### config.mk
export PLATFORM = asap7
export DESIGN_NAME = instr_fetch_unit
export DESIGN_NICKNAME = d
export VERILOG_FILES = /design/src/rtl/instr_fetch_unit_pkg.sv /design/src/rtl/instr_fetch_unit_next_pc_logic.sv /design/src/rtl/instr_fetch_unit.sv
export SDC_FILE = /design/constraint.sdc
export NUM_CORES = 1
export LEC_CHECK = 0
export ABC_AREA = 1
export BUFFER_PORTS_ARGS = -buffer_cell BUFx2_ASAP7_75t_R
export CELL_PAD_IN_SITES_DETAIL_PLACEMENT = 1
export CELL_PAD_IN_SITES_GLOBAL_PLACEMENT = 2
export CORE_UTILIZATION = 30
export CORNER = TC
export CTS_BUF_LIST = BUFx8_ASAP7_75t_R
export DETAILED_ROUTE_END_ITERATION = 10
export GPL_TIMING_DRIVEN = 0
export PLACE_DENSITY = 0.86
export SKIP_CTS_REPAIR_TIMING = 1
export SLEW_MARGIN = 20
export SYNTH_ARGS = -nofsm -noshare
export SYNTH_HDL_FRONTEND = slang
export SYNTH_HIERARCHICAL = 1
export SYNTH_MINIMUM_KEEP_SIZE = 0
export SYNTH_SLANG_ARGS = --single-unit
### constraint.sdc
# times in ps, capacitances in fF
create_clock -name clk -period 1430 [get_ports clk]
set_input_delay 71.5 -clock clk [delete_from_list [all_inputs] [get_ports clk]]
set_output_delay 71.5 -clock clk [all_outputs]
set_load 2 [all_outputs]
### src/rtl/instr_fetch_unit_pkg.sv
// Shared types and constants for the fetch unit and its next-PC logic.
// Latency: n/a (declarations only).
// Backpressure: n/a.
package instr_fetch_unit_pkg;

  // Fetch sequencing: one instruction in flight at a time.
  typedef enum logic [1:0] {
    RST   = 2'd0,
    FETCH = 2'd1,
    EXEC  = 2'd2
  } state_t;

  localparam logic [31:0] NOP_INSTR        = 32'h0000_0000;
  localparam logic [31:0] DEFAULT_RESET_PC = 32'h0000_0000;

  // Instruction field bit positions.
  localparam int OP_MSB     = 31;
  localparam int OP_LSB     = 26;
  localparam int RS_MSB     = 25;
  localparam int RS_LSB     = 21;
  localparam int RT_MSB     = 20;
  localparam int RT_LSB     = 16;
  localparam int RD_MSB     = 15;
  localparam int RD_LSB     = 11;
  localparam int SHAMT_MSB  = 10;
  localparam int SHAMT_LSB  = 6;
  localparam int FUNC_MSB   = 5;
  localparam int FUNC_LSB   = 0;
  localparam int IMM_MSB    = 15;
  localparam int IMM_LSB    = 0;
  localparam int TARGET_MSB = 25;
  localparam int TARGET_LSB = 0;

endpackage

### src/rtl/instr_fetch_unit_next_pc_logic.sv
// Next-PC selection: jump > taken branch > sequential.
// Latency: purely combinational, zero cycles.
// Backpressure: none; the caller decides when to load the result.
// Ports: pc_plus4/imm16/target/branch/jump/zero in, next_pc out.
module next_pc_logic
  import instr_fetch_unit_pkg::*;
(
  input  logic [31:0] pc_plus4,
  input  logic [15:0] imm16,
  input  logic [25:0] target,
  input  logic        branch,
  input  logic        jump,
  input  logic        zero,
  output logic [31:0] next_pc
);

  logic [31:0] branch_offset;
  logic [31:0] branch_target;
  logic [31:0] jump_target;

  // Word offset sign-extended and scaled to bytes; adds wrap modulo 2^32.
  assign branch_offset = {{14{imm16[15]}}, imm16, 2'b00};
  assign branch_target = pc_plus4 + branch_offset;
  // Jump keeps the 256 MB region of the following instruction.
  assign jump_target   = {pc_plus4[31:28], target, 2'b00};

  always_comb begin
    next_pc = pc_plus4;
    if (jump) begin
      next_pc = jump_target;
    end else if (branch && zero) begin
      next_pc = branch_target;
    end
  end

endmodule

### src/rtl/instr_fetch_unit.sv
// Instruction fetch: owns PC, fetches over req/ack, holds IR and splits fields.
// Latency: 1 RST cycle after reset release, then FETCH (>=1 cycle, until ack) + EXEC (>=1 cycle).
// Backpressure: imem_req held until imem_ack; stall holds EXEC with pc/IR frozen.
// Ports: clk/rst_n; imem_req/imem_addr/imem_ack/imem_rdata memory port;
//        branch/jump/zero/stall from control; instr + fields, pc, pc_plus4, instr_valid out.
module instr_fetch_unit
  import instr_fetch_unit_pkg::*;
#(
  parameter logic [31:0] RESET_PC = DEFAULT_RESET_PC
) (
  input  logic        clk,
  input  logic        rst_n,
  output logic        imem_req,
  output logic [31:0] imem_addr,
  input  logic        imem_ack,
  input  logic [31:0] imem_rdata,
  input  logic        branch,
  input  logic        jump,
  input  logic        zero,
  input  logic        stall,
  output logic [31:0] instr,
  output logic [5:0]  op,
  output logic [4:0]  rs,
  output logic [4:0]  rt,
  output logic [4:0]  rd,
  output logic [4:0]  shamt,
  output logic [5:0]  func,
  output logic [15:0] imm16,
  output logic [25:0] target,
  output logic [31:0] pc,
  output logic [31:0] pc_plus4,
  output logic        instr_valid
);

  state_t      state;
  state_t      state_nxt;
  logic        load_ir;
  logic        load_pc;
  logic [31:0] next_pc;
  logic [31:0] ir;

  // State register; async reset drops imem_req/instr_valid immediately
  // because both are decoded from state alone.
  always_ff @(posedge clk or negedge rst_n) begin
    if (!rst_n) begin
      state <= RST;
    end else begin
      state <= state_nxt;
    end
  end

  always_comb begin
    state_nxt   = state;
    imem_req    = 1'b0;
    instr_valid = 1'b0;
    load_ir     = 1'b0;
    load_pc     = 1'b0;
    case (state)
      RST: begin
        state_nxt = FETCH;
      end
      FETCH: begin
        imem_req = 1'b1;
        if (imem_ack) begin
          load_ir   = 1'b1;
          state_nxt = EXEC;
        end
      end
      EXEC: begin
        instr_valid = 1'b1;
        if (!stall) begin
          load_pc   = 1'b1;
          state_nxt = FETCH;
        end
      end
      default: begin
        state_nxt = RST;
      end
    endcase
  end

  always_ff @(posedge clk or negedge rst_n) begin
    if (!rst_n) begin
      pc <= RESET_PC;
      ir <= NOP_INSTR;
    end else begin
      if (load_pc) begin
        pc <= next_pc;
      end
      if (load_ir) begin
        ir <= imem_rdata;
      end
    end
  end

  assign pc_plus4  = pc + 32'd4;
  assign imem_addr = pc;

  assign instr  = ir;
  assign op     = ir[OP_MSB:OP_LSB];
  assign rs     = ir[RS_MSB:RS_LSB];
  assign rt     = ir[RT_MSB:RT_LSB];
  assign rd     = ir[RD_MSB:RD_LSB];
  assign shamt  = ir[SHAMT_MSB:SHAMT_LSB];
  assign func   = ir[FUNC_MSB:FUNC_LSB];
  assign imm16  = ir[IMM_MSB:IMM_LSB];
  assign target = ir[TARGET_MSB:TARGET_LSB];

  next_pc_logic u_next_pc (
    .pc_plus4 (pc_plus4),
    .imm16    (imm16),
    .target   (target),
    .branch   (branch),
    .jump     (jump),
    .zero     (zero),
    .next_pc  (next_pc)
  );

endmodule

==> impl_metrics.env, run 1 <==
export IMPL_first_pass_iters=4
export IMPL_timing_final_crit_share=0.378
export IMPL_ff2ff_path_depth=18
export IMPL_finalClockSkew_ps=3.18
export IMPL_final_hold_violation_count=0
export IMPL_crit_path_end_kind="register"
export IMPL_layout_min_cycle_time_ps=541
export IMPL_yosys_register_bits=66
export IMPL_ctsRootBufferMaster="BUFx8"
export IMPL_final_core_util=0.375
export IMPL_vias=9870
export IMPL_htree_num_levels=3
export IMPL_grt_start_max_net_pins=67
export IMPL_clkSlewWorstSetupHoldPaths_ps=15
export IMPL_totalNegativeSetupSlack_ps=0
export IMPL_drcViolationCount=0
export IMPL_ordered_list_of_cells_on_the_worst_path="NOR2x2 -> NAND2x1 -> NOR2x2 -> AND2x2 -> XOR2x2 -> BUFx3 -> XOR2x2 -> NAND2x1 -> NOR2x1 -> INVx1 -> OAI21x1 -> INVx1 -> AOI21x1 -> INVx2 -> NAND3x1 -> NAND2x1 -> AOI21x1 -> AO21x1"
export IMPL_syn_area_sq_um=120
export IMPL_slew_headroom=0.706
export IMPL_synthToLayoutAreaGrowth_pct=22.8
export IMPL_synthDominantAreaCellType="DFFASRHQNx1"
export IMPL_ctsLongestPathBuffers=2
export IMPL_design_final_nets=1451
export IMPL_synthesis_area_per_instance_sq_um=0.110
export IMPL_cap_violations=0
export IMPL_clock_sinks=66
export IMPL_timing_max_transition_violations_final=0
export IMPL_synth_yosys_warnings=33
export IMPL_post_synth_and_or_nand_nor_area_fraction=0.288
export IMPL_groute_usage_overall=0.0885
export IMPL_grt_overflow_total=0
export IMPL_preCtsSetupSlack_ps=892
export IMPL_drt_wirelength_per_cell_um=2.30
export IMPL_finalWeightedCongestion=0.605
export IMPL_syn_instance_count=1091
export IMPL_vias_per_cell=6.32
export IMPL_floorplan_io_pins=243
export IMPL_chipWidth_um=22.0
export IMPL_start_util=0.306
export IMPL_clk_latency_ps=55
export IMPL_maximum_operating_frequency_mhz=1850
export IMPL_critical_path_required_ps=1467
export IMPL_finalSetupViolations=0
export IMPL_timing_reg2reg_setup_slack_ps=889
export IMPL_post_route_wl_um=3580
export IMPL_tritoncts="built"
export IMPL_cp_buffers_inverters=4
export IMPL_synth_area_leaders="DFFASRHQNx1 21%, NOR2x1 13%, NAND2x1 7.8%, BUFx2 7.6%, AO21x1 7.6%"
export IMPL_place_port_buffers=242
export IMPL_drt_first_iter_violations=114
export IMPL_area_of_the_die_sq_um=485
export IMPL_async_flop_share=1.00
export IMPL_synth_main_ff_cell="DFFASRHQNx1"
export IMPL_num_antenna_cells=0
export IMPL_core_region_area_sq_um=394
export IMPL_yosysSeqAreaShare=0.208
export IMPL_cp_max_stage_cell="DFFASRHQNx1"
export IMPL_crit_reg2reg_launch="imem_addr[2]$_DFFE_PN0P_"
export IMPL_synth_compound_area_share=0.248
export IMPL_peak_supply_drop_v=0.00113
export IMPL_rr_endpoint="imem_addr[31]$_DFFE_PN0P_"
export IMPL_floorplan_rows=73
export IMPL_yosys_area_share_xor_xnor=0.0991
export IMPL_cpMostUsedCell="NAND2x1"
export IMPL_hold_worst_slack_ps=10.2
export IMPL_synth_top_cell_area_share=0.208
export IMPL_timing_setup_critical_path_class="reg -> reg"
export IMPL_synth_adder_area_share=0.00170
export IMPL_setup_repair_after_global_routing_missed_its_margin="no"
export IMPL_power_leakage_nw=106
export IMPL_synth_distinct_cells=39
export IMPL_cpLargestDelayFamily="simple AND/OR/NAND/NOR gates"
export IMPL_worst_ep_arrival_time_ps=578
export IMPL_timing_critical_path_slowest_cell_delay_ps=95
export IMPL_timing_critical_path_from_type="register"
export IMPL_critical_path_peak_fanout=8
export IMPL_min_path_type="in -> async"
export IMPL_grt_first_pass_wirelength_um=5320
export IMPL_dp_hpwl_um=3140
export IMPL_antenna_left=0
export IMPL_final_setup_worst_slack_ps=889
export IMPL_post_route_cells_drive_above_1_share=0.385
export IMPL_max_slew_worst_pin_slew_ps=93.9
export IMPL_power_density_nw_per_um2=6360
export IMPL_cts_bufs_inserted=9
export IMPL_first_global_vias=9585
export IMPL_die_ht_um=22.0
export IMPL_combinational_family_with_the_most_area_after_synthesis="simple AND/OR/NAND/NOR gates"
export IMPL_run_status="completed"
-- area by class of cell --
type	count	area [sq um]
Sequential cell	66	25.0
Tie cell	66	2.89
Clock inverter	5	0.277
Fill cell	2671	246
Clock buffer	10	1.75
Tap cell	146	4.26
Buffer	141	11.3
Timing Repair Buffer	244	18.3
Inverter	165	7.36
Multi-Input combinational cell	718	76.7
-- metal layers --
metal	vias up	GRT usage	part of all wire	routed length, um
M2	5384	0.207	0.42	1490
M7	-	0	0	0
M6	0	0	0	0
M4	122	0.0337	0.094	336
M5	2	0.0172	0.028	102
M3	506	0.173	0.46	1660
M1	3856	-	-	-
-- metrics by stage --
step,power [W],instance area (sq um),std cells
global route,0.000985,148,1561
detailed placement,0.000900,145,1544
floorplan,0.000729,123,1156
global placement,0.000894,145,1544
finish,0.000941,148,1561
CTS,0.000947,147,1559
-- worst reg2reg max path, delay by kind of cell, from the launching register on --
kind | cells | stage delay (ps)
buffers and inverters | 4 | 73
XOR/XNOR | 2 | 74
AND/OR/NAND/NOR | 8 | 201
AO/OA/AOI/OAI | 4 | 79
flip-flops | 1 | 95
-- report_power, final --
group	internal (W)	switching (W)	leakage, nW
clock	0.0000245	0.0000201	2.62
sequential	0.0000920	0.0000329	11.3
combinational	0.000320	0.000451	91.9
total	0.000436	0.000504	106
-- worst max-delay path by stage --
stage | startpoint | end | slack, ps | cells after the start
2_1_floorplan | imem_addr[2]$_DFFE_PN0P_ | imem_addr[22]$_DFFE_PN0P_ | 933 | 16
3_5_place_dp | imem_addr[2]$_DFFE_PN0P_ | imem_addr[31]$_DFFE_PN0P_ | 892 | 19
6_report | imem_addr[2]$_DFFE_PN0P_ | imem_addr[31]$_DFFE_PN0P_ | 889 | 18
4_1_cts | imem_addr[2]$_DFFE_PN0P_ | imem_addr[22]$_DFFE_PN0P_ | 889 | 16
5_1_grt | imem_addr[2]$_DFFE_PN0P_ | imem_addr[22]$_DFFE_PN0P_ | 864 | 16
3_3_place_gp | imem_addr[2]$_DFFE_PN0P_ | imem_addr[31]$_DFFE_PN0P_ | 894 | 19
-- synthesized netlist by cell type, drive strengths merged, types with 2 or more instances --
library cell  number
NOR3               3
AND4               2
AND2              21
NAND2            120
INV              165
XOR2              52
OR2                2
OR3                2
DFFASRHQN         66
NOR2             194
XNOR2             22
BUF              141
AND3               7
AO21             105
NAND3             12
AO22               8
OA21              13
AOI21             71
OAI22              3
OAI21             75
-- flip-flops by register name (all words and copies together), names as in the netlist --
signal     cells
instr         32
imem_addr     32
state          2
-- cell families after synthesis --
logic type | count (synthesis)
flip-flops | 66
adder cells (fa/ha/maj) | 1
other | 1
AO/OA/AOI/OAI | 280
buffers and inverters | 306
AND/OR/NAND/NOR | 363
XOR/XNOR | 74
-- layout by cell type, fill, tap and decap left out, types with 2 or more instances in the layout --
cell / count
NAND2x1: 107
XOR2x2: 50
INVx2: 10
DFFASRHQNx1: 66
NOR2x1: 179
AOI21x1: 71
BUFx6f: 10
INVx3: 2
OAI22x1: 3
OA21x2: 13
AND3x1: 7
BUFx3: 5
INVx1: 158
NAND2x2: 13
XOR2x1: 2
AND2x2: 18
NAND3x1: 12
BUFx2: 366
XNOR2x1: 2
OR2x2: 2
OAI21x1: 75
NOR2x2: 15
AND4x1: 2
OR3x1: 2
NOR3x1: 3
AO22x1: 8
BUFx8: 10
AND2x4: 3
AO21x1: 104
TIEHIx1: 66
BUFx16f: 2
XNOR2x2: 20
Note: power is estimated with default switching activity, not from simulation.
==> inputs of run 2 (changes only) <==
--- a/config.mk
+++ b/config.mk
@@ -5,16 +5,16 @@
 export SDC_FILE = /design/constraint.sdc
 export NUM_CORES = 1
 export LEC_CHECK = 0
-export ABC_AREA = 1
+export ABC_AREA = 0
 export BUFFER_PORTS_ARGS = -buffer_cell BUFx2_ASAP7_75t_R
 export CELL_PAD_IN_SITES_DETAIL_PLACEMENT = 1
 export CELL_PAD_IN_SITES_GLOBAL_PLACEMENT = 2
-export CORE_UTILIZATION = 30
+export CORE_UTILIZATION = 29
 export CORNER = TC
 export CTS_BUF_LIST = BUFx8_ASAP7_75t_R
 export DETAILED_ROUTE_END_ITERATION = 10
 export GPL_TIMING_DRIVEN = 0
-export PLACE_DENSITY = 0.86
+export PLACE_DENSITY = 0.88
 export SKIP_CTS_REPAIR_TIMING = 1
 export SLEW_MARGIN = 20
 export SYNTH_ARGS = -nofsm -noshare
==> constraint.sdc (replaced) <==
# times in ps, capacitances in fF
create_clock -name clk -period 480 [get_ports clk]
set_input_delay 24 -clock clk [delete_from_list [all_inputs] [get_ports clk]]
set_output_delay 24 -clock clk [all_outputs]
set_load 2 [all_outputs]
==> impl_metrics.env, run 2 <==
export IMPL_finalWeightedCongestion=0.563
export IMPL_synth_distinct_cells=44
export IMPL_critical_path_required_ps=517
export IMPL_power_leakage_nw=110
export IMPL_start_util=0.293
export IMPL_clkSlewWorstSetupHoldPaths_ps=15
export IMPL_synthesis_area_per_instance_sq_um=0.116
export IMPL_htree_num_levels=3
export IMPL_setup_repair_after_global_routing_missed_its_margin="yes"
export IMPL_power_frac_clock=0.065
export IMPL_netlist_top_cells_count="148 x BUFx2, 114 x AO21x1, 83 x INVx1, 66 x DFFASRHQNx1, 60 x AND3x1"
export IMPL_layout_cells_non_filler=1380
export IMPL_hold_worst_slack_ps=5.93
export IMPL_crit_path_end_kind="register"
export IMPL_synth_top_cell_area_share=0.252
export IMPL_syn_area_sq_um=99.3
export IMPL_cp_buffers_inverters=1
export IMPL_clock_sinks=66
export IMPL_m2_usage=0.196
export IMPL_cpMostUsedCell="AO21x1"
export IMPL_area_of_the_die_sq_um=420
export IMPL_post_route_wl_um=3020
export IMPL_final_setup_worst_slack_ps=-102
export IMPL_synthDominantAreaCellType="DFFASRHQNx1"
export IMPL_antenna_left=0
export IMPL_synth_area_leaders="DFFASRHQNx1 25%, BUFx2 11%, AO21x1 10%, XNOR2x2 5.3%, AND3x1 5.3%"
export IMPL_layout_cells_most_common="BUFx2"
export IMPL_intPower_w=0.00113
export IMPL_post_route_cells_drive_above_1_share=0.535
export IMPL_cts_bufs_inserted=9
export IMPL_grt_first_pass_wirelength_um=4400
export IMPL_clk_latency_ps=54
export IMPL_layout_common_cells="417 x BUFx2, 113 x AO21x1, 85 x INVx1, 66 x DFFASRHQNx1, 66 x TIEHIx1"
export IMPL_final_hold_violation_count=0
export IMPL_synth_main_ff_cell="DFFASRHQNx1"
export IMPL_sequentialPowerShare=0.154
export IMPL_timing_final_crit_share=1.21
export IMPL_fillerInstances=2302
export IMPL_synthToLayoutAreaGrowth_pct=33.1
export IMPL_synth_yosys_warnings=33
export IMPL_worst_ep_arrival_time_ps=619
export IMPL_floorplan_io_pins=243
export IMPL_first_pass_iters=4
export IMPL_grt_use_m3=0.162
export IMPL_peak_supply_drop_v=0.00284
export IMPL_combinationalPowerShare=0.781
export IMPL_timing_critical_path_from_type="register"
export IMPL_timing_max_transition_violations_final=0
export IMPL_totalNegativeSetupSlack_ps=-1580
export IMPL_switching_pwr_w=0.000921
export IMPL_yosysSeqAreaShare=0.252
export IMPL_cpLargestDelayFamily="simple AND/OR/NAND/NOR gates"
export IMPL_layout_min_cycle_time_ps=582
export IMPL_grt_overflow_total=0
export IMPL_slew_headroom=0.693
export IMPL_min_path_type="in -> async"
export IMPL_finalInstanceArea_sq_um=132
export IMPL_critical_path_peak_fanout=7
export IMPL_maximum_operating_frequency_mhz=1720
export IMPL_num_antenna_cells=0
export IMPL_post_place_cells=1300
export IMPL_dpl_instance_area_sq_um=124
export IMPL_drcViolationCount=0
export IMPL_finalClockSkew_ps=3.26
export IMPL_syn_instance_count=857
export IMPL_path_depth=15
export IMPL_design_final_nets=1280
export IMPL_drt_first_iter_violations=126
export IMPL_violations="negative setup slack"
export IMPL_run_status="finished, violations left"
export IMPL_power_density_nw_per_um2=15500
export IMPL_groute_usage_overall=0.0838
export IMPL_chipWidth_um=20.5
export IMPL_yosys_register_bits=66
export IMPL_grt_busiest_layer="M2"
export IMPL_timing_critical_path_slowest_cell_delay_ps=66
export IMPL_core_region_area_sq_um=339
export IMPL_floorplan_rows=68
export IMPL_die_ht_um=20.5
export IMPL_ctsRootBufferMaster="BUFx8"
export IMPL_ctsLongestPathBuffers=2
export IMPL_cap_violations=0
export IMPL_ordered_list_of_cells_on_the_worst_path="OR5x1 -> BUFx3 -> OR4x1 -> OR2x2 -> XNOR2x2 -> XOR2x1 -> AND2x4 -> OA211x2 -> AO21x2 -> AO222x2 -> AO21x1 -> XOR2x2 -> AO21x1 -> AND3x1 -> AO21x1"
export IMPL_cp_max_stage_cell="DFFASRHQNx1"
export IMPL_tritoncts="built"
export IMPL_dp_hpwl_um=2450
export IMPL_globalRoutem4Util=0.0295
export IMPL_grt_start_max_net_pins=67
export IMPL_drt_wirelength_per_cell_um=2.19
export IMPL_final_core_util=0.390
export IMPL_p_sw_frac=0.449
export IMPL_finalSetupViolations=21
export IMPL_vias=8966
export IMPL_place_port_buffers=242
export IMPL_max_slew_worst_pin_slew_ps=98.3
export IMPL_async_flop_share=1.00
export IMPL_synth_most_common_cell="BUFx2"
export IMPL_ff2ff_path_depth=15
export IMPL_vias_per_cell=6.50
export IMPL_timing_setup_critical_path_class="reg -> reg"
export IMPL_first_global_vias=8093
## run 2: changes by cell type after synthesis, moves of 15 or more
cell     change
OR4x1       +20
OR3x1       +25
AND3x1      +53
AOI21x1     -59
INVx1       -73
NAND2x1     -85
NOR2x2      -15
OAI21x1     -67
XOR2x2      -18
NOR2x1     -130
BUFx2       +23
AND2x2      +33
## run 2: power groups by stage
stage | clock, W | combinational, W | sequential [W]
final | 0.000133 | 0.00160 | 0.000315
after global routing | 0.000141 | 0.00168 | 0.000320
after CTS | 0.000136 | 0.00155 | 0.000319
after detailed placement | 0 | 0.00155 | 0.000322
after global placement | 0 | 0.00154 | 0.000321
after floorplan | 0 | 0.00117 | 0.000311
## run 2: per-layer routing
layer	part of all wire	vias to the layer above	routed length, um
M1	-	3455	-
M2	0.41	4855	1230
M3	0.47	519	1400
M4	0.084	137	254
M5	0.042	0	126
M6	0	0	0
M7	0	-	0
## run 2: per-stage QoR
step	worst slack [ps]	total power [W]
after floorplan	-106	0.00148
after global placement	-133	0.00186
after detailed placement	-132	0.00187
after CTS	-135	0.00201
after global routing	-111	0.00214
final	-102	0.00205
## run 2: final timing paths
path | slack [ps] | endpoint | from
max reg2reg | -102 | imem_addr[25]$_DFFE_PN0P_ | imem_addr[2]$_DFFE_PN0P_
min in group clk | 7 | instr[11]$_DFFE_PN0P_ | imem_rdata[11]
max in group asynchronous | 382 | instr[20]$_DFFE_PN0P_ | rst_n
min reg2reg | 77 | instr[11]$_DFFE_PN0P_ | instr[11]$_DFFE_PN0P_
max | -102 | imem_addr[25]$_DFFE_PN0P_ | imem_addr[2]$_DFFE_PN0P_
min | 6 | imem_addr[5]$_DFFE_PN0P_ | rst_n
## run 2: cell type report
cell class | instances | area (sq um) | area share
multi-input combinational | 549 | 59.1 | 0.447
sequential | 66 | 25.0 | 0.189
timing repair buffer | 311 | 23.7 | 0.179
buffer | 154 | 11.8 | 0.0896
tap | 136 | 3.97 | 0.0300
inverter | 83 | 3.63 | 0.0275
tie | 66 | 2.89 | 0.0219
clock buffer | 10 | 1.75 | 0.0132
clock inverter | 5 | 0.277 | 0.00210
## run 2: worst min-delay path, cell delays in order
cell and delay (ps):
BUFx2 13, BUFx2 16, BUFx3 14, BUFx2 22
## run 2: cell families after synthesis
group                    after synthesis  share of synthesized area
AO/OA/AOI/OAI                        199                      0.212
XOR/XNOR                              75                      0.123
adder cells (fa/ha/maj)                9                     0.0126
buffers and inverters                241                      0.156
flip-flops                            66                      0.252
other                                  1                   0.000441
AND/OR/NAND/NOR                      266                      0.244
==> inputs of run 3 (changes only) <==
--- a/config.mk
+++ b/config.mk
@@ -15,6 +15,7 @@
 export DETAILED_ROUTE_END_ITERATION = 10
 export GPL_TIMING_DRIVEN = 0
 export PLACE_DENSITY = 0.88
+export REMOVE_ABC_BUFFERS = 1
 export SKIP_CTS_REPAIR_TIMING = 1
 export SLEW_MARGIN = 20
 export SYNTH_ARGS = -nofsm -noshare
==> impl_metrics.env, run 3 (synthesis results as in run 2) <==
export IMPL_post_place_cells=1157
export IMPL_cp_max_stage_cell="OR5x2"
export IMPL_dpl_instance_area_sq_um=115
export IMPL_cp_buffers_inverters=0
export IMPL_seq_area_sq_um=25.0
export IMPL_m4RoutedLength_um=298
export IMPL_min_path_type="in -> reg"
export IMPL_finalInstanceArea_sq_um=123
export IMPL_grt_start_max_net_pins=35
export IMPL_place_port_buffers=242
export IMPL_core_region_area_sq_um=339
export IMPL_post_route_cells_drive_above_1_share=0.486
export IMPL_final_hold_violation_count=0
export IMPL_ctsRootBufferMaster="BUFx8"
export IMPL_finalWeightedCongestion=0.555
export IMPL_wirelength_m2_um=1150
export IMPL_grt_overflow_total=0
export IMPL_groute_usage_overall=0.0799
export IMPL_timing_critical_path_from_type="register"
export IMPL_design_final_nets=1147
export IMPL_tritoncts="built"
export IMPL_antenna_left=0
export IMPL_clock_sinks=66
export IMPL_timing_max_transition_violations_final=0
export IMPL_ordered_list_of_cells_on_the_worst_path="OR5x2 -> OR4x1 -> OR4x1 -> XNOR2x2 -> XOR2x2 -> AND4x2 -> AND3x1 -> AOI221x1 -> OA21x2 -> XNOR2x1 -> AND2x2 -> AO221x1 -> AND3x1 -> AO21x1"
export IMPL_worst_ep_arrival_time_ps=630
export IMPL_num_antenna_cells=0
export IMPL_layout_cells_non_filler=1248
export IMPL_dp_hpwl_um=2220
export IMPL_crit_path_end_kind="register"
export IMPL_area_of_the_die_sq_um=420
export IMPL_die_ht_um=20.5
export IMPL_htree_num_levels=3
export IMPL_ctsLongestPathBuffers=2
export IMPL_power_leakage_nw=101
export IMPL_vias=8512
export IMPL_multi_input_comb_area_sq_um=59.1
export IMPL_drt_first_iter_violations=162
export IMPL_timing_final_crit_share=1.23
export IMPL_grt_first_pass_wirelength_um=4180
export IMPL_first_pass_iters=4
export IMPL_drcViolationCount=0
export IMPL_critical_path_peak_fanout=6
export IMPL_power_density_nw_per_um2=15500
export IMPL_synthToLayoutAreaGrowth_pct=24.1
export IMPL_first_global_vias=7848
export IMPL_cts_bufs_inserted=9
export IMPL_maximum_operating_frequency_mhz=1690
export IMPL_post_route_wl_um=2900
export IMPL_fillerInstances=2145
export IMPL_cpLargestDelayFamily="simple AND/OR/NAND/NOR gates"
export IMPL_drt_wirelength_per_cell_um=2.32
export IMPL_finalClockSkew_ps=3.08
export IMPL_clk_latency_ps=56
export IMPL_floorplan_rows=68
export IMPL_setup_repair_after_global_routing_missed_its_margin="yes"
export IMPL_peak_supply_drop_v=0.00258
export IMPL_start_util=0.293
export IMPL_finalSetupViolations=21
export IMPL_timing_setup_critical_path_class="reg -> reg"
export IMPL_violations="negative setup slack"
export IMPL_clkSlewWorstSetupHoldPaths_ps=16
export IMPL_cap_violations=0
export IMPL_slew_headroom=0.426
export IMPL_layout_min_cycle_time_ps=591
export IMPL_layout_cells_most_common="BUFx2"
export IMPL_floorplan_io_pins=243
export IMPL_max_slew_worst_pin_slew_ps=184
export IMPL_hold_worst_slack_ps=5.73
export IMPL_chipWidth_um=20.5
export IMPL_timing_critical_path_slowest_cell_delay_ps=72
export IMPL_layout_common_cells="280 x BUFx2, 114 x AO21x1, 83 x INVx1, 66 x DFFASRHQNx1, 66 x TIEHIx1"
export IMPL_final_setup_worst_slack_ps=-111
export IMPL_vias_per_cell=6.82
export IMPL_critical_path_required_ps=519
export IMPL_run_status="finished, violations left"
export IMPL_m3_wirelength_um=1340
## run 3: layer usage
layer / track usage / part of all wire / up-vias
M1: - / - / 3187
M2: 0.182 / 0.40 / 4714
M3: 0.152 / 0.46 / 495
M4: 0.0345 / 0.10 / 116
M5: 0.0231 / 0.037 / 0
M6: 0 / 0 / 0
M7: 0 / 0 / -
## run 3: path summary, 6_finish.rpt
path	depth (start not counted)	slack, ps	to	start
worst max-delay path	14	-111	imem_addr[19]$_DFFE_PN0P_	imem_addr[3]$_DFFE_PN0P_
worst min-delay path	3	6	instr[9]$_DFFE_PN0P_	imem_rdata[9]
worst max register to register	14	-111	imem_addr[19]$_DFFE_PN0P_	imem_addr[3]$_DFFE_PN0P_
worst min register to register	2	75	instr[2]$_DFFE_PN0P_	instr[2]$_DFFE_PN0P_
max in group asynchronous	5	415	instr[0]$_DFFE_PN0P_	rst_n
min in group asynchronous	4	10	imem_addr[28]$_DFFE_PN0P_	rst_n
## run 3: area by class of cell
type | instances | share of cell area
sequential | 66 | 0.203
clock buffer | 11 | 0.0156
tie | 66 | 0.0234
clock inverter | 5 | 0.00284
inverter | 83 | 0.0296
tap | 136 | 0.0322
multi-input combinational | 549 | 0.479
timing repair buffer | 332 | 0.214
## run 3: through the flow
step           setup TNS, ps  total power, W  utilization  worst slack (ps)
6_report               -1890         0.00192        0.363              -111
5_1_grt                -2152         0.00200        0.363              -124
4_1_cts                -2556         0.00187        0.345              -144
3_5_place_dp           -2486         0.00172        0.338              -140
3_3_place_gp           -3060         0.00169        0.330              -206
2_1_floorplan          -2064         0.00133            -              -147
## run 3: power breakdown
| part | leakage [nW] | internal (W) | switching (W) |
|---|---|---|---|
| Sequential | 10.8 | 0.000250 | 0.0000674 |
| Clock | 2.98 | 0.0000811 | 0.0000690 |
| Combinational | 86.8 | 0.000699 | 0.000748 |
| Total | 101 | 0.00103 | 0.000884 |
## run 3: worst register-to-register path, delay by kind of cell (launching register included)
kind | cells | stage delay [ps]
AO/OA/AOI/OAI | 4 | 119
XOR/XNOR | 3 | 93
flip-flops | 1 | 72
AND/OR/NAND/NOR | 7 | 291
